--- src/rtl/dac_pkg.sv ---
// Shared constants for the DAC waveform generator: code width, mode encoding, FSM states.
package dac_pkg;

    localparam int unsigned DAC_DATA_W = 12;

    localparam logic [1:0] MODE_CONST = 2'b00;
    localparam logic [1:0] MODE_SAW   = 2'b01;
    localparam logic [1:0] MODE_TRI   = 2'b10;
    localparam logic [1:0] MODE_SQR   = 2'b11;

    typedef enum logic {
        ST_IDLE = 1'b0,
        ST_RUN  = 1'b1
    } state_e;

endpackage

--- src/rtl/dac_wave_gen_if.sv ---
// Sample handshake between the waveform generator (master) and the DAC serial driver (slave).
interface dac_wave_gen_if
    import dac_pkg::*;
#(
    parameter int unsigned DATA_W = DAC_DATA_W
);
    logic [DATA_W-1:0] code;
    logic              code_valid;
    logic              code_ready;

    modport master (output code, output code_valid, input code_ready);
    modport slave  (input code, input code_valid, output code_ready);
endinterface

--- src/rtl/dac_rate_tick.sv ---
// Sample-period down-counter: tick fires when the count is 0 while running, then reloads.
module dac_rate_tick #(
    parameter int unsigned DIV_W = 16
) (
    input  logic             clk,
    input  logic             rst,
    input  logic             load,
    input  logic             clear,
    input  logic             run,
    input  logic [DIV_W-1:0] reload,
    output logic             tick
);
    logic [DIV_W-1:0] cnt_q;

    assign tick = run && (cnt_q == '0);

    always_ff @(posedge clk) begin
        if (rst || clear) begin
            cnt_q <= '0;
        end else if (load || tick) begin
            cnt_q <= reload;
        end else if (run) begin
            cnt_q <= cnt_q - DIV_W'(1);
        end
    end
endmodule

--- src/rtl/dac_wave_gen.sv ---
// Waveform code generator (const/saw/triangle/square) feeding the DAC7611 driver.
// Define DAC_WAVE_OVERRUN_CNT_EN to build the saturating overrun counter.
module dac_wave_gen
    import dac_pkg::*;
#(
    parameter int unsigned DATA_W = DAC_DATA_W,
    parameter int unsigned DIV_W  = 16
) (
    input  logic              clk_X4,
    input  logic              rst,
    input  logic              enable,
    input  logic [1:0]        mode,
    input  logic [DATA_W-1:0] lo,
    input  logic [DATA_W-1:0] hi,
    input  logic [DATA_W-1:0] step,
    input  logic [DIV_W-1:0]  period,
    dac_wave_gen_if.master    code_if,
    output logic              overrun,
    output logic [7:0]        overrun_cnt
);
    state_e            state_q, state_d;
    logic [1:0]        mode_q, mode_d;
    logic [DATA_W-1:0] acc_q, acc_d, code_q, code_d, next_val;
    logic              dir_q, dir_d, next_dir;   // dir=1 is up; doubles as square phase
    logic              valid_q, valid_d, overrun_q, overrun_d;
    logic              load, clear, run, tick, transfer;
    logic [DIV_W-1:0]  reload;
    logic [DATA_W:0]   sum, lo_step;

    assign reload   = (period == '0) ? '0 : period - DIV_W'(1);
    assign run      = (state_q == ST_RUN) && enable;
    assign transfer = valid_q && code_if.code_ready;
    assign sum      = {1'b0, acc_q} + {1'b0, step};
    assign lo_step  = {1'b0, lo} + {1'b0, step};

    dac_rate_tick #(.DIV_W(DIV_W)) u_rate_tick (
        .clk    (clk_X4),
        .rst    (rst),
        .load   (load),
        .clear  (clear),
        .run    (run),
        .reload (reload),
        .tick   (tick)
    );

    always_comb begin
        next_val = lo;
        next_dir = dir_q;
        if (lo <= hi) begin
            unique case (mode_q)
                MODE_SAW: begin
                    if (step != '0 && sum <= {1'b0, hi}) next_val = sum[DATA_W-1:0];
                end
                MODE_TRI: begin
                    if (step == '0) begin
                        next_dir = 1'b1;
                    end else if (dir_q) begin
                        if (sum >= {1'b0, hi}) begin
                            next_val = hi;
                            next_dir = 1'b0;
                        end else begin
                            next_val = sum[DATA_W-1:0];
                        end
                    end else if ({1'b0, acc_q} <= lo_step) begin
                        next_dir = 1'b1;
                    end else begin
                        next_val = acc_q - step;
                    end
                end
                MODE_SQR: begin
                    next_val = dir_q ? hi : lo;
                    next_dir = ~dir_q;
                end
                default: next_val = lo;
            endcase
        end
    end

    always_comb begin
        state_d   = state_q;
        mode_d    = mode_q;
        acc_d     = acc_q;
        dir_d     = dir_q;
        code_d    = code_q;
        valid_d   = valid_q;
        overrun_d = 1'b0;
        load      = 1'b0;
        clear     = 1'b0;
        unique case (state_q)
            ST_IDLE: begin
                if (enable) begin
                    state_d = ST_RUN;
                    mode_d  = mode;
                    acc_d   = lo;
                    dir_d   = 1'b1;
                    code_d  = lo;
                    valid_d = 1'b1;
                    load    = 1'b1;
                end
            end
            ST_RUN: begin
                if (!enable) begin
                    state_d = ST_IDLE;
                    valid_d = 1'b0;
                    acc_d   = lo;
                    clear   = 1'b1;
                end else begin
                    if (transfer) valid_d = 1'b0;
                    if (tick) begin
                        // acc advances even when the sample is dropped, keeping the wave on time
                        acc_d = next_val;
                        dir_d = next_dir;
                        if (!valid_q || transfer) begin
                            code_d  = next_val;
                            valid_d = 1'b1;
                        end else begin
                            overrun_d = 1'b1;
                        end
                    end
                end
            end
            default: state_d = ST_IDLE;
        endcase
    end

    always_ff @(posedge clk_X4) begin
        if (rst) begin
            state_q   <= ST_IDLE;
            mode_q    <= MODE_CONST;
            acc_q     <= '0;
            dir_q     <= 1'b1;
            code_q    <= '0;
            valid_q   <= 1'b0;
            overrun_q <= 1'b0;
        end else begin
            state_q   <= state_d;
            mode_q    <= mode_d;
            acc_q     <= acc_d;
            dir_q     <= dir_d;
            code_q    <= code_d;
            valid_q   <= valid_d;
            overrun_q <= overrun_d;
        end
    end

    assign code_if.code       = code_q;
    assign code_if.code_valid = valid_q;
    assign overrun            = overrun_q;

`ifdef DAC_WAVE_OVERRUN_CNT_EN
    logic [7:0] ovr_cnt_q;

    always_ff @(posedge clk_X4) begin
        if (rst || (state_q == ST_IDLE && enable)) begin
            ovr_cnt_q <= '0;
        end else if (overrun_d && ovr_cnt_q != 8'hff) begin
            ovr_cnt_q <= ovr_cnt_q + 8'd1;
        end
    end

    assign overrun_cnt = ovr_cnt_q;
`else
    assign overrun_cnt = '0;
`endif
endmodule

--- src/flat_wrapper.sv ---
// flat-port wrapper written by rule: the top's interface ports become plain ports
module dac_wave_gen_flat import dac_pkg::*;
#(
    parameter int unsigned DATA_W = DAC_DATA_W,
    parameter int unsigned DIV_W  = 16
)
  (clk_X4, rst, enable, mode, lo, hi, step, period, overrun, overrun_cnt, code_if_code, code_if_code_valid, code_if_code_ready);
  dac_wave_gen_if #(.DATA_W(DATA_W)) code_if_i ();
  input  logic clk_X4;
  input  logic rst;
  input  logic enable;
  input  logic [1:0] mode;
  input  logic [DATA_W-1:0] lo;
  input  logic [DATA_W-1:0] hi;
  input  logic [DATA_W-1:0] step;
  input  logic [DIV_W-1:0] period;
  output logic overrun;
  output logic [7:0] overrun_cnt;
  output wire logic [$bits(code_if_i.code)-1:0] code_if_code;
  output wire logic [$bits(code_if_i.code_valid)-1:0] code_if_code_valid;
  input wire logic [$bits(code_if_i.code_ready)-1:0] code_if_code_ready;
  assign code_if_code = code_if_i.code;
  assign code_if_code_valid = code_if_i.code_valid;
  assign code_if_i.code_ready = code_if_code_ready;
  dac_wave_gen #(.DATA_W(DATA_W), .DIV_W(DIV_W)) u_core (.clk_X4(clk_X4), .rst(rst), .enable(enable), .mode(mode), .lo(lo), .hi(hi), .step(step), .period(period), .code_if(code_if_i), .overrun(overrun), .overrun_cnt(overrun_cnt));
endmodule
--- config.mk ---
export PLATFORM = asap7
export DESIGN_NAME = dac_wave_gen_flat
export DESIGN_NICKNAME = d
export VERILOG_FILES = /design/src/rtl/dac_pkg.sv /design/src/rtl/dac_wave_gen_if.sv /design/src/rtl/dac_rate_tick.sv /design/src/rtl/dac_wave_gen.sv /design/src/flat_wrapper.sv
export SDC_FILE = /design/constraint.sdc
export NUM_CORES = 1
export LEC_CHECK = 0
export ABC_AREA = 1
export BUFFER_PORTS_ARGS = -buffer_cell BUFx2_ASAP7_75t_R
export CAP_MARGIN = 20
export CORE_ASPECT_RATIO = 1.2
export CORE_MARGIN = 1
export CORE_UTILIZATION = 57
export CORNER = BC
export CTS_BUF_LIST = BUFx2_ASAP7_75t_R BUFx4_ASAP7_75t_R BUFx8_ASAP7_75t_R
export DETAILED_ROUTE_END_ITERATION = 6
export PLACE_DENSITY = 0.87
export RECOVER_POWER = 50
export SKIP_CTS_REPAIR_TIMING = 1
export SYNTH_ARGS = -nofsm -noshare
export SYNTH_HDL_FRONTEND = slang
export SYNTH_HIERARCHICAL = 1
export SYNTH_MINIMUM_KEEP_SIZE = 0
export SYNTH_SLANG_ARGS = --single-unit
--- constraint.sdc ---
# times in ps, capacitances in fF
create_clock -name clk_X4 -period 401 [get_ports clk_X4]
set_input_delay 80.2 -clock clk_X4 [delete_from_list [all_inputs] [get_ports clk_X4]]
set_output_delay 80.2 -clock clk_X4 [all_outputs]
set_load 0.5 [all_outputs]
======== Yosys cells after proc, flatten, opt, wreduce, memory -nomap -nowiden ========
Cells that the tools add are included.
word-level totals
  word-level logic and storage cells ...... 88
  register bits after elaboration ......... 46
  output and inout port bits .............. 22
  input port bits ......................... 58
operators by class
  equality and inequality tests ........... 10
  multiplexer cells ....................... 39
  add/subtract/negate cells ............... 5
  magnitude comparators ................... 4
  bitwise logic cells ..................... 4
  reductions and logical operators ........ 18
operators by type and width
  kind                     number
  $mux W12                 13
  $mux W16                 3
  $pmux W12 S2             2
  $pmux W12 S3             1
  $logic_not A16 Y1        2
  $sub A16 B1 Y16 const B  2
  $add A12 B12 Y13         2
  $mux W1                  17
  $ge A13 B12 Y1           1
  $le A12 B13 Y1           1
  $le A13 B12 Y1           1
  $le A12 B12 Y1           1
  $logic_not A12 Y1        1
  $reduce_bool A12 Y1      1
  $sub A12 B12 Y12         1
  $ne A2 B2 Y1 const B     5
  $ne A3 B3 Y1 const B     2
  $pmux W1 S2              3
  $reduce_and A5 Y1        1
  $eq A2 B2 Y1 const B     2
  $logic_and A1 B1 Y1      4
  $not A1 Y1               4
  $reduce_and A2 Y1        2
  $reduce_and A4 Y1        1
  5 further kinds          7

======== Depth between registers and ports, before layout ========
Gate-level depths: netlist of the first run.
  depth in word-level cells ............... 11
  gate-level depth with buffers ........... 23
  mapped depth without buffers ............ 22

======== Hierarchy ========
Netlist of the first run, hierarchy kept.
modules (own cells, without submodules)
  module         times used  area each (µm²)  seq. area each (µm²)  cells each
  dac_wave_gen   1           108.738          8.748                 1,042
  dac_rate_tick  1           20.718           4.666                 183

======== Worst setup path before layout of the first run ========
OpenSTA, ideal clock, no wires.
  kind .................................... input-to-reg
  start ................................... input port lo[1]
  end ..................................... register u_core.code_q[2] (netlist: u_core/code_if.code[2])
  arrival time ............................ 404.0 ps
  setup time .............................. 14.7 ps
  slack ................................... -17.7 ps
  cell stages on the path ................. 22
  cell sequence ........................... BUFx2 > INVx1 > FAx1 > INVx1 > NOR3x1 > NOR2x1 > NAND2x1 > NAND2x1 > NOR2x1 > INVx1 > NAND2x1 > NOR2x1 > NAND3x1 > NOR2x1 > AOI21x1 > BUFx6f > NAND2x1 > OAI21x1 > AOI21x1 > OAI21x1 > OAI21x1 > AOI21x1
on the way
  cells in the longest elaborated chain, start to end .. 11
  elaborated cells on any way between the ends .. 12
  those cells by class .................... add/sub (1); order compare (2); mux (9)
RTL lines
  item                    RTL line             text
  start: declaration      flat_wrapper.sv:13   input logic [DATA_W-1:0] lo;
  $add A12 B12 Y13        dac_wave_gen.sv:34   assign lo_step = {1'b0, lo} + {1'b0, step};
  $le A12 B13 Y1          dac_wave_gen.sv:64   end else if ({1'b0, acc_q} <= lo_step) begin
  $mux W12                dac_wave_gen.sv:64
  $mux W12                dac_wave_gen.sv:57   end else if (dir_q) begin
  $mux W12                dac_wave_gen.sv:55   if (step == '0) begin
  $pmux W12 S3            dac_wave_gen.sv:50   unique case (mode_q)
  $mux W12 *              dac_wave_gen.sv:49   if (lo <= hi) begin
  $mux W12 *              dac_wave_gen.sv:113  if (!valid_q || transfer) begin
  $mux W12 *              dac_wave_gen.sv:109  if (tick) begin
  $mux W12 *              dac_wave_gen.sv:102  if (!enable) begin
  $pmux W12 S2 *          dac_wave_gen.sv:89   unique case (state_q)
  end signal: assignment  dac_wave_gen.sv:140  code_q <= code_d;
  end: declaration        dac_wave_gen.sv:23   logic [DATA_W-1:0] acc_q, acc_d, code_q, code_d, next_val;
Every way passes the cells marked *; elsewhere a longest branch is shown, timed or not. The select of a mux whose other input is x is not followed.
A chain may end at the register's enable or synchronous reset.

======== Final worst setup path of the first run ========
  start ................................... register u_core.acc_q[1]
  end ..................................... register u_core.code_q[7] (netlist: u_core/code_if.code[7])
on the way
  cells in the longest elaborated chain, start to end .. 11
  elaborated cells on any way between the ends .. 17
  those cells by class .................... add/sub (2); order compare (3); mux (11); reduce/logical (1)
RTL lines
  item                      RTL line             text
  start: declaration        dac_wave_gen.sv:23
  start signal: assignment  dac_wave_gen.sv:130  acc_q <= '0;
  start signal: assignment  dac_wave_gen.sv:138  acc_q <= acc_d;
  $add A12 B12 Y13          dac_wave_gen.sv:33   assign sum = {1'b0, acc_q} + {1'b0, step};
  $ge A13 B12 Y1            dac_wave_gen.sv:58   if (sum >= {1'b0, hi}) begin
  $mux W12                  dac_wave_gen.sv:58
  $mux W12                  dac_wave_gen.sv:57
  $mux W12                  dac_wave_gen.sv:55
  $pmux W12 S3 *            dac_wave_gen.sv:50
  $mux W12 *                dac_wave_gen.sv:49
  $mux W12 *                dac_wave_gen.sv:113
  $mux W12 *                dac_wave_gen.sv:109
  $mux W12 *                dac_wave_gen.sv:102
  $pmux W12 S2 *            dac_wave_gen.sv:89
Marks and branches as above.

==> load_flow_metrics.sql, run 1 <==
INSERT INTO impl_metrics (metric_group, metric, value, unit) VALUES
('setup_path', 'crit-reg2reg-launch', 'u_core/acc_q[1]', ''),
('final_layout', 'post_route_cells_drive_above_1_share', '0.294', ''),
('setup_path', 'rr_endpoint', 'u_core/code_if.code[7]', ''),
('drt', 'routed_wl', '2920', 'microns'),
('sta', 'achievable-frequency', '2.57', 'GHz'),
('global_route', 'grt_overflow_total', '0', ''),
('sta', 'timing.final.hold_violations', '0', ''),
('place', 'hpwlAfterDp', '2520', 'microns'),
('clock_tree', 'clock_slew_at_the_register_clock_pins_of_the_worst_setup_and_hold_paths', '23', 'ps'),
('global_route', 'largest_net_degree_at_the_start_of_global_routing', '28', ''),
('sta', 'slew_headroom', '0.512', ''),
('yosys', 'syn_area_per_cell', '0.106', 'sq um'),
('yosys', 'synth_sequential_area_ratio', '0.104', ''),
('min_path', 'holdPathEnd', 'u_core/mode_q[1]', ''),
('global_route', 'wire_length_of_the_first_global_routing_pass', '4690', 'microns'),
('sta', 'grt_setup_unrepaired', 'false', ''),
('setup_path', 'worst_path_max_delay_cell', 'DFFHQNx2', ''),
('floorplan', 'vertical_die_dimension', '18.5', 'microns'),
('sta', 'final.hold.worst_slack', '46.9', 'ps'),
('sta', 'setup_slack', '11.9', 'ps'),
('outcome', 'run_status', 'complete, no violations', ''),
('drt', 'avgRoutedWirePerCell', '1.94', 'microns'),
('min_path', 'hp-class', 'in -> reg', ''),
('floorplan', 'core_region_area', '222', 'sq um'),
('clock_tree', 'h-tree-depth', '2', ''),
('power', 'power_density', '7130', 'nW/um^2'),
('setup_path', 'cpMostUsedCell', 'OAI21x1', ''),
('final_layout', 'final_net_count', '1448', ''),
('global_route', 'vias_in_the_first_global_route', '10100', ''),
('clock_tree', 'cts-buffers-inserted', '5', ''),
('final_layout', 'flow.area_growth_from_synthesis', '13.5', '%'),
('setup_path', 'critical_path_required', '433', 'ps'),
('setup_path', 'max_stage_delay', '56', 'ps'),
('setup_path', 'critical_path.n_buffers_inverters', '5', ''),
('place', 'dp_cells', '1497', ''),
('drt', 'number_of_iterations_in_the_first_detailed_routing_pass', '6', ''),
('floorplan', 'initial_core_util', '0.583', ''),
('place', 'numPortBuffers', '71', ''),
('final_layout', 'finish.cell_count_without_fillers', '1505', ''),
('drt', 'dr_total_vias', '10500', ''),
('sta', 'max_slew.worst_pin.slew', '156', 'ps'),
('final_layout', 'antennaDiodeCount', '0', ''),
('drt', 'drt_drc_violations_left', '0', ''),
('floorplan', 'placementRows', '60', ''),
('yosys', 'synth.lib_cells_used.distinct', '36', ''),
('yosys', 'postSynthCellCount', '1225', ''),
('yosys', 'synthesis.area', '129', 'sq um'),
('setup_path', 'timing_worst_setup_path_type', 'reg -> reg', ''),
('floorplan', 'die_w', '15.8', 'microns'),
('place', 'gpl.final_weighted_congestion', '0.651', ''),
('yosys', 'ys_ff_latch', '46', ''),
('min_path', 'worst_hold_stages', '2', ''),
('clock_tree', 'cts_tree', 'done', ''),
('setup_path', 'worst_r2r_path_depth', '21', ''),
('sta', 'period_minus_slack', '389', 'ps'),
('clock_tree', 'max-clock-path-buffers', '2', ''),
('place', 'pre_cts_ws', '-22.6', 'ps'),
('yosys', 'synth.yosys.warnings', '34', ''),
('clock_tree', 'root_buffer_cell', 'BUFx4', ''),
('setup_path', 'crit_arrival', '421', 'ps'),
('power', 'power.ir.vdd_worst', '2370', 'uV'),
('sta', 'final.setup_skew', '4.06', 'ps'),
('floorplan', 'top_level_ports', '80', ''),
('power', 'lkg_pwr', '0.0941', 'uW'),
('setup_path', 'critical_path.startpoint_type', 'flop', ''),
('setup_path', 'end_kind', 'flop', ''),
('drt', 'vias_per_cell', '6.98', ''),
('global_route', 'gr-usage-all-layers', '0.123', ''),
('setup_path', 'regToRegSetupSlack', '12', 'ps'),
('setup_path', 'crit_chain', 'INVx1 -> FAx1 -> INVx1 -> NAND2x1 -> AOI21x1 -> AO21x1 -> AOI21x1 -> NOR2x2 -> OAI21x1 -> INVx1 -> OAI21x1 -> NOR2x1 -> NAND2x1 -> BUFx3 -> AOI21x1 -> OAI21x1 -> BUFx6f -> OAI21x1 -> OAI21x1 -> OAI21x1 -> AOI21x1', ''),
('sta', 'slew_violations', '0', '');
sequential cells by signal (all words and copies together) (netlist names):
register / flops
u_core/dir_q: 1
u_core/code_if.code: 12
u_core/u_rate_tick/cnt_q: 16
u_core/code_if.code_valid: 1
u_core/overrun: 1
u_core/state_q: 1
u_core/acc_q: 12
u_core/mode_q: 2
worst max path at each step:
| stage | from | end | slack (ps) | cells past startpoint |
|---|---|---|---|---|
| finish | u_core/acc_q[1] | u_core/code_if.code[7] | 12 | 21 |
| global route | u_core/acc_q[1] | u_core/code_if.code[10] | 0.8 | 21 |
| CTS | u_core/acc_q[1] | u_core/code_if.code[7] | 9 | 21 |
| detailed placement | step[0] | u_core/acc_q[11] | -23 | 22 |
| global placement | step[0] | u_core/code_if.code[6] | -16 | 23 |
| floorplan | step[2] | u_core/code_if.code[11] | 0.4 | 21 |
cell usage after synthesis:
master	count	area (sq um)
OA21x2	44	4.49
OA22x2	1	0.146
AO22x1	4	0.525
OAI21x1	155	18.1
AND2x2	32	2.80
DFFHQNx1	46	13.4
AND4x1	5	0.510
BUFx3	17	1.49
AOI211x1	3	0.525
OAI22x1	1	0.146
OR3x1	1	0.0875
TIELOx1	1	0.0437
AND3x1	18	1.57
BUFx2	41	2.99
NOR2x1	142	12.4
AND5x1	1	0.117
FAx1	6	1.22
XOR2x2	38	6.09
AO21x1	35	3.06
XNOR2x2	19	3.05
BUFx5	2	0.233
INVx2	10	0.583
OR4x1	1	0.102
INVx1	174	7.61
BUFx6f	11	1.60
NOR3x1	18	2.89
BUFx4f	3	0.350
MAJx2	8	1.05
NAND2x1	169	14.8
NAND3x1	32	5.13
OR2x2	8	0.700
OA211x2	7	0.816
NAND2x2	4	0.583
AOI21x1	146	17.0
AOI22x1	16	2.33
NOR2x2	6	0.875
metrics by stage:
step                      TNS, ps  cell area (sq um)  total power, uW   util
after floorplan                 0                130              808      -
after global placement       -341                146              937  0.658
after detailed placement     -560                146              948  0.658
after CTS                       0                147             1040  0.661
after global routing            0                147             1080  0.661
final                           0                147             1050  0.661
routing by layer:
layer,vias up,global-route usage,routed length [microns]
M7,-,0,0
M6,0,0,0
M5,0,0.0366,131
M4,96,0.0198,266
M3,617,0.293,1640
M2,5544,0.236,877
M1,4250,-,-
power breakdown:
part / internal (uW) / switching [uW]
combinational: 308 / 429
clock: 36.4 / 64.7
sequential: 191 / 19.7
worst reg2reg max path, delay by kind of cell, from the launching register on:
family                     cells  stage delay [ps]
AOI/OAI and AO/OA             11              153
adders and majority gates      1               27
buffers and inverters          5               77
DFF                            1               56
and+or+nand+nor                4               63
cell families after synthesis:
group | after synthesis | synth area share
XOR/XNOR | 57 | 0.0706
flip-flops | 46 | 0.104
AND/OR/NAND/NOR | 437 | 0.329
other | 1 | 0.000338
adder cells (fa/ha/maj) | 14 | 0.0176
AO/OA/AOI/OAI | 412 | 0.364
buffers and inverters | 258 | 0.115
layout by cell type, fill, tap and decap left out, types with 8 or more instances in the layout:
cell type / instances
AND2x2: 32
NAND2x1: 169
AOI21x1: 146
AND3x1: 18
XNOR2x2: 19
INVx2: 12
XOR2x2: 38
NAND3x1: 32
INVx1: 172
OA21x2: 44
OR2x2: 8
BUFx6f: 25
OAI21x1: 155
AO21x1: 35
BUFx3: 123
BUFx2: 72
TIELOx1: 8
NOR2x1: 142
NOR3x1: 18
DFFHQNx1: 45
AOI22x1: 16
MAJx2: 8
cell type report:
class	count	area [sq um]	area share
Multi-Input combinational cell	920	101	0.688
Timing Repair Buffer	219	19.6	0.133
Sequential cell	46	13.4	0.0914
Inverter	184	8.22	0.0560
Tap cell	120	3.50	0.0238
Clock buffer	6	0.583	0.00397
Tie cell	8	0.350	0.00238
Clock inverter	2	0.160	0.00109
No activity file was read; power rests on OpenSTA's default activity.
==> run 2, diff against run 1 <==
CORE_UTILIZATION = 35   (was 57)
PLACE_DENSITY = 0.61   (was 0.87)
==> run 2 against run 1 <==
  * Routed wire length rose by 8.5%
  * Maximum frequency up 1.1%
  * Critical path depth did not move
  * First-iteration DRC count is 49% lower
  * Non-clock buffer count rose by 22
  * Clock power grew 11%
  * Clock skew down 0.81 ps
  * Final area up 1.6%
  * Final cell count grew 3.7%
  * Via count is essentially flat
  * Utilization shrank 25 points
  * Power is 1.3% higher
==> load_flow_metrics.sql, run 2 (same netlist as run 1, synthesis figures left out) <==
INSERT INTO impl_metrics (metric_group, metric, value, unit) VALUES
('drt', 'drt_iter0_drc', '93', ''),
('sta', 'setup_violations', '0', ''),
('sta', 'final_min_period_over_clock_period', '0.960', ''),
('power', 'power_density', '7120', 'nW/um^2'),
('power', 'power_frac_clock', '0.105', ''),
('final_layout', 'most_frequent_standard_cell_in_the_layout_excluding_fill_and_tap_cells', 'INVx1', ''),
('global_route', 'grt_overflow_total', '0', ''),
('place', 'gpl.final_weighted_congestion', '0.606', ''),
('outcome', 'run_status', 'complete, no violations', ''),
('place', 'hpwlAfterDp', '2730', 'microns'),
('flow_run', 'drv_cap', '0', ''),
('floorplan', 'top_level_ports', '80', ''),
('final_layout', 'post_route_cells_drive_above_1_share', '0.303', ''),
('setup_path', 'crit_arrival', '420', 'ps'),
('min_path', 'hp-class', 'reg -> reg', ''),
('setup_path', 'setup.worst_path.end', 'u_core/acc_q[11]', ''),
('setup_path', 'critical_path.startpoint_type', 'flop', ''),
('final_layout', 'antennaDiodeCount', '0', ''),
('clock_tree', 'h-tree-depth', '2', ''),
('power', 'swShare', '0.483', ''),
('setup_path', 'end_kind', 'flop', ''),
('drt', 'dr_total_vias', '10500', ''),
('final_layout', 'layout.cells.most_common_list', '172 x INVx1, 169 x NAND2x1, 155 x OAI21x1, 154 x BUFx3, 146 x AOI21x1', ''),
('final_layout', 'flow.area_growth_from_synthesis', '15.3', '%'),
('clock_tree', 'cts_tree', 'done', ''),
('clock_tree', 'max-clock-path-buffers', '2', ''),
('power', 'power.sequential.fraction', '0.197', ''),
('power', 'power.ir.vdd_worst', '2360', 'uV'),
('drt', 'vias_per_cell', '6.73', ''),
('sta', 'final.setup_skew', '3.25', 'ps'),
('setup_path', 'crit-reg2reg-launch', 'u_core/acc_q[1]', ''),
('power', 'p_sw', '513', 'uW'),
('place', 'numPortBuffers', '71', ''),
('global_route', 'gr-usage-all-layers', '0.0853', ''),
('clock_tree', 'cts_num_sinks', '46', ''),
('sta', 'timing.final.hold_violations', '0', ''),
('floorplan', 'vertical_die_dimension', '23.1', 'microns'),
('drt', 'final_antenna_net_count', '0', ''),
('drt', 'number_of_iterations_in_the_first_detailed_routing_pass', '4', ''),
('floorplan', 'dieArea', '451', 'sq um'),
('setup_path', 'timing_worst_setup_path_type', 'reg -> reg', ''),
('global_route', 'vias_in_the_first_global_route', '9917', ''),
('power', 'p_int', '549', 'uW'),
('drt', 'drt_drc_violations_left', '0', ''),
('final_layout', 'layout.core_utilization', '0.410', ''),
('floorplan', 'core_region_area', '364', 'sq um'),
('setup_path', 'timing.critical_path.fanout_max', '4', ''),
('sta', 'slew_headroom', '0.499', ''),
('floorplan', 'die_w', '19.6', 'microns'),
('setup_path', 'worstSetupStartpoint', 'u_core/acc_q[1]', ''),
('clock_tree', 'cts-buffers-inserted', '5', ''),
('setup_path', 'critical_path_required', '436', 'ps'),
('clock_tree', 'root_buffer_cell', 'BUFx4', ''),
('final_layout', 'final_net_count', '1470', ''),
('sta', 'final.hold.worst_slack', '45.9', 'ps'),
('clock_tree', 'clock_slew_at_the_register_clock_pins_of_the_worst_setup_and_hold_paths', '22', 'ps'),
('final_layout', 'registers.top_by_ff_count', 'u_core/u_rate_tick/cnt_q', ''),
('sta', 'period_minus_slack', '385', 'ps'),
('sta', 'max_slew.worst_pin.slew', '160', 'ps'),
('final_layout', 'largest_register_ff_count', '16', ''),
('global_route', 'largest_net_degree_at_the_start_of_global_routing', '27', ''),
('sta', 'achievable-frequency', '2.60', 'GHz'),
('drt', 'avgRoutedWirePerCell', '2.03', 'microns'),
('floorplan', 'placementRows', '77', ''),
('drt', 'routed_wl', '3170', 'microns'),
('sta', 'grt_setup_unrepaired', 'false', ''),
('floorplan', 'initial_core_util', '0.356', ''),
('setup_path', 'worst_r2r_path_depth', '21', ''),
('power', 'gate_power_share', '0.697', ''),
('sta', 'slew_violations', '0', ''),
('global_route', 'wire_length_of_the_first_global_routing_pass', '4950', 'microns'),
('setup_path', 'rr_endpoint', 'u_core/acc_q[11]', ''),
('clock_tree', 'clkLatencyLatePin', '45', 'ps'),
('setup_path', 'regToRegSetupSlack', '16', 'ps'),
('power', 'lkg_pwr', '0.0948', 'uW');
-- run 2: changes by cell type in the layout (fill, tap and decap cells not counted) --
| cell | delta |
|---|---|
| BUFx3 | +31 |
| BUFx6f | -11 |
| BUFx2 | +2 |
| BUFx8 | +1 |
| DFFHQNx1 | +1 |
| DFFHQNx2 | -1 |
| INVx3 | -1 |
| INVx4 | -1 |
| INVx6 | +1 |
| NOR2x1 | +1 |
| NOR2x2 | -1 |
-- run 2: worst max-delay path, stage by stage (launching register included) --
cell	delay, ps
DFFHQNx1	53
BUFx3	21
FAx1	18
AO21x1	19
MAJx2	20
AO21x1	16
AO21x1	17
AND2x2	17
OA22x2	21
FAx1	22
NOR2x1	15
AO21x1	20
INVx1	9
MAJx2	20
OAI21x1	9
AOI21x1	13
NAND2x1	9
OAI21x1	8
AOI21x1	8
OAI21x1	17
OAI21x1	10
AOI21x1	11
-- run 2: metal layers --
metal / GRT usage / wire (microns)
M2: 0.175 / 1150
M3: 0.202 / 1760
M4: 0.0145 / 176
M5: 0.0155 / 85
M6: 0 / 0
M7: 0 / 0
-- run 2: final cells by class --
type / instances / area, sq um
Fill cell: 1943 / 214
Multi-Input combinational cell: 920 / 101
Timing Repair Buffer: 241 / 20.8
Sequential cell: 46 / 13.4
Inverter: 184 / 8.22
Tap cell: 154 / 4.49
Clock buffer: 7 / 0.758
Tie cell: 8 / 0.350
Clock inverter: 1 / 0.117
-- run 2: power by group through the flow --
stage               Clock [uW]  Combinational, uW  Sequential, uW
floorplan                    0                599             209
global placement             0                736             217
detailed placement           0                740             217
CTS                        112                742             210
global route               118                770             211
finish                     112                741             210
-- run 2: how the worst min path moves through the flow --
stage | startpoint | to | slack (ps) | cells after the start
after floorplan | u_core/code_if.code[0] | u_core/code_if.code[0] | 44 | 2
after global placement | u_core/code_if.code[6] | u_core/code_if.code[6] | 46 | 2
after detailed placement | u_core/code_if.code[4] | u_core/code_if.code[4] | 46 | 2
after CTS | u_core/code_if.code[4] | u_core/code_if.code[4] | 46 | 2
after global routing | mode[1] | u_core/mode_q[1] | 46 | 2
final | u_core/code_if.code[4] | u_core/code_if.code[4] | 46 | 2
-- run 2: per-stage QoR --
step	std cells	total power, uW	setup TNS, ps	setup WS (ps)	cell area, sq um
2_1_floorplan	1232	808	0	0.369	130
3_3_place_gp	1553	953	-304	-14.4	148
3_5_place_dp	1553	957	-392	-18.0	148
4_1_cts	1561	1060	0	17.6	149
5_1_grt	1561	1100	0	6.22	149
6_report	1561	1060	0	16.2	149
==> run 3, diff against run 2 <==
CTS_BUF_LIST = BUFx2_ASAP7_75t_R   (was BUFx2_ASAP7_75t_R BUFx4_ASAP7_75t_R BUFx8_ASAP7_75t_R)
==> run 3 against run 2 <==
  * Power fell by 2.1%
  * Maximum frequency decreased by 0.58%
  * Final cell count stayed put
  * Final area decreased by 0.18%
  * Global-route usage about the same
  * Register-to-register slack lost 2 ps
  * Sequential power about the same
  * Clock power is 21% lower
  * Flip-flop and latch count stayed put
  * Critical path depth did not move
  * Clock skew rose by 1.2 ps
  * Non-clock buffer count did not move
==> load_flow_metrics.sql, run 3 (same netlist as run 1, synthesis figures left out) <==
INSERT INTO impl_metrics (metric_group, metric, value, unit) VALUES
('place', 'pre_cts_ws', '-18.0', 'ps'),
('floorplan', 'die_w', '19.6', 'microns'),
('setup_path', 'critical_path.startpoint_type', 'flop', ''),
('global_route', 'gr-usage-all-layers', '0.0853', ''),
('power', 'lkg_pwr', '0.0945', 'uW'),
('global_route', 'largest_net_degree_at_the_start_of_global_routing', '27', ''),
('setup_path', 'timing_worst_setup_path_type', 'reg -> reg', ''),
('flow_run', 'drv_cap', '0', ''),
('place', 'numPortBuffers', '71', ''),
('final_layout', 'post_route_cells_drive_above_1_share', '0.303', ''),
('clock_tree', 'h-tree-depth', '2', ''),
('setup_path', 'critical_path_depth', '21', ''),
('min_path', 'worst_hold_stages', '2', ''),
('sta', 'final.setup_skew', '4.50', 'ps'),
('drt', 'vias_per_cell', '6.71', ''),
('floorplan', 'vertical_die_dimension', '23.1', 'microns'),
('final_layout', 'most_frequent_standard_cell_in_the_layout_excluding_fill_and_tap_cells', 'INVx1', ''),
('clock_tree', 'cts-buffers-inserted', '5', ''),
('outcome', 'run_status', 'complete, no violations', ''),
('setup_path', 'critical_path.n_buffers_inverters', '2', ''),
('setup_path', 'worst_path_max_delay_cell', 'DFFHQNx1', ''),
('global_route', 'grt_overflow_total', '0', ''),
('sta', 'slew_headroom', '0.503', ''),
('clock_tree', 'max-clock-path-buffers', '2', ''),
('global_route', 'wire_length_of_the_first_global_routing_pass', '4950', 'microns'),
('clock_tree', 'cts_tree', 'done', ''),
('setup_path', 'crit_chain', 'BUFx3 -> FAx1 -> AO21x1 -> MAJx2 -> AO21x1 -> AO21x1 -> AND2x2 -> OA22x2 -> FAx1 -> NOR2x1 -> AO21x1 -> INVx1 -> MAJx2 -> OAI21x1 -> AOI21x1 -> NAND2x1 -> OAI21x1 -> AOI21x1 -> OAI21x1 -> OAI21x1 -> AOI21x1', ''),
('floorplan', 'dieArea', '451', 'sq um'),
('final_layout', 'final_net_count', '1470', ''),
('global_route', 'vias_in_the_first_global_route', '9917', ''),
('sta', 'setup_total_negative_slack', '0', 'ps'),
('drt', 'drt_drc_violations_left', '0', ''),
('place', 'hpwlAfterDp', '2730', 'microns'),
('drt', 'routed_wl', '3160', 'microns'),
('setup_path', 'rr_endpoint', 'u_core/acc_q[11]', ''),
('setup_path', 'crit-reg2reg-launch', 'u_core/acc_q[1]', ''),
('setup_path', 'critPathTopFamily', 'compound AO/OA/AOI/OAI gates', ''),
('power', 'power.ir.vdd_worst', '2130', 'uV'),
('final_layout', 'largest_register_ff_count', '16', ''),
('drt', 'dr_total_vias', '10500', ''),
('place', 'placedInstanceArea', '148', 'sq um'),
('clock_tree', 'clkLatencyLatePin', '45', 'ps'),
('sta', 'setup_violations', '0', ''),
('sta', 'period_minus_slack', '387', 'ps'),
('drt', 'avgRoutedWirePerCell', '2.02', 'microns'),
('setup_path', 'critical_path_required', '437', 'ps'),
('min_path', 'hp-class', 'reg -> reg', ''),
('setup_path', 'regToRegSetupSlack', '14', 'ps'),
('setup_path', 'worst_r2r_path_depth', '21', ''),
('sta', 'max_slew.worst_pin.slew', '159', 'ps'),
('final_layout', 'finalInstanceArea', '149', 'sq um'),
('final_layout', 'registers.top_by_ff_count', 'u_core/u_rate_tick/cnt_q', ''),
('setup_path', 'timing.critical_path.fanout_max', '4', ''),
('drt', 'drt_iter0_drc', '107', ''),
('final_layout', 'flow.area_growth_from_synthesis', '15.1', '%'),
('floorplan', 'initial_core_util', '0.356', ''),
('sta', 'slew_violations', '0', ''),
('sta', 'achievable-frequency', '2.58', 'GHz'),
('drt', 'number_of_iterations_in_the_first_detailed_routing_pass', '5', ''),
('clock_tree', 'root_buffer_cell', 'BUFx2', ''),
('setup_path', 'crit_arrival', '423', 'ps'),
('sta', 'final_min_period_over_clock_period', '0.965', ''),
('floorplan', 'core_region_area', '364', 'sq um'),
('setup_path', 'worstSetupStartpoint', 'u_core/acc_q[1]', ''),
('power', 'post-layout-total-power', '1040', 'uW'),
('sta', 'grt_setup_unrepaired', 'false', ''),
('sta', 'setup_slack', '14.0', 'ps'),
('setup_path', 'end_kind', 'flop', ''),
('floorplan', 'placementRows', '77', ''),
('sta', 'timing.final.hold_violations', '0', ''),
('final_layout', 'antennaDiodeCount', '0', ''),
('drt', 'final_antenna_net_count', '0', ''),
('place', 'gpl.final_weighted_congestion', '0.606', ''),
('floorplan', 'top_level_ports', '80', ''),
('setup_path', 'max_stage_delay', '55', 'ps'),
('setup_path', 'setup.worst_path.end', 'u_core/acc_q[11]', ''),
('final_layout', 'layout.cells.most_common_list', '172 x INVx1, 169 x NAND2x1, 155 x OAI21x1, 154 x BUFx3, 146 x AOI21x1', ''),
('final_layout', 'fill_count', '1944', ''),
('clock_tree', 'cts_num_sinks', '46', ''),
('clock_tree', 'clock_slew_at_the_register_clock_pins_of_the_worst_setup_and_hold_paths', '35', 'ps'),
('power', 'power_density', '6980', 'nW/um^2');
-- run 3: cell types whose count changed in the layout (fill, tap and decap cells not counted), sizes merged --
cell	change
BUF	-1
INV	+1
-- run 3: stage by stage --
| stage | util | hold slack (ps) | std cells |
|---|---|---|---|
| 2_1_floorplan | - | 44.1 | 1232 |
| 3_3_place_gp | 0.408 | 45.6 | 1553 |
| 3_5_place_dp | 0.408 | 45.7 | 1553 |
| 4_1_cts | 0.410 | 45.5 | 1561 |
| 5_1_grt | 0.410 | 43.4 | 1561 |
| 6_report | 0.410 | 46.9 | 1561 |
-- run 3: tightest hold or removal path, cell delays in order (launching register included) --
cell and delay, ps:
DFFHQNx1 41, AO21x1 15, AOI21x1 6
-- run 3: layer usage --
metal | GRT usage | vias up | routed length, microns
M4 | 0.0142 | 59 | 166
M2 | 0.175 | 5727 | 1150
M3 | 0.202 | 387 | 1760
M6 | 0 | 0 | 0
M5 | 0.0160 | 0 | 87
M1 | - | 4294 | -
M7 | 0 | - | 0
-- run 3: how the worst min path moves through the flow --
stage / slack (ps) / start / end
after floorplan: 44 / u_core/code_if.code[0] / u_core/code_if.code[0]
after global placement: 46 / u_core/code_if.code[6] / u_core/code_if.code[6]
after detailed placement: 46 / u_core/code_if.code[4] / u_core/code_if.code[4]
after CTS: 45 / mode[1] / u_core/mode_q[1]
after global routing: 43 / mode[1] / u_core/mode_q[1]
final: 47 / u_core/code_if.code[4] / u_core/code_if.code[4]
-- run 3: area by class of cell --
| class | count | area (sq um) | area share |
|---|---|---|---|
| Clock buffer | 6 | 0.437 | 0.00294 |
| Multi-Input combinational cell | 920 | 101 | 0.678 |
| Tap cell | 154 | 4.49 | 0.0301 |
| Sequential cell | 46 | 13.4 | 0.0900 |
| Timing Repair Buffer | 241 | 20.8 | 0.140 |
| Clock inverter | 2 | 0.175 | 0.00117 |
| Inverter | 184 | 8.22 | 0.0552 |
| Tie cell | 8 | 0.350 | 0.00235 |
-- run 3: power breakdown --
part | switching [uW] | internal (uW)
combinational | 429 | 312
sequential | 19.1 | 191
clock | 65.1 | 23.7
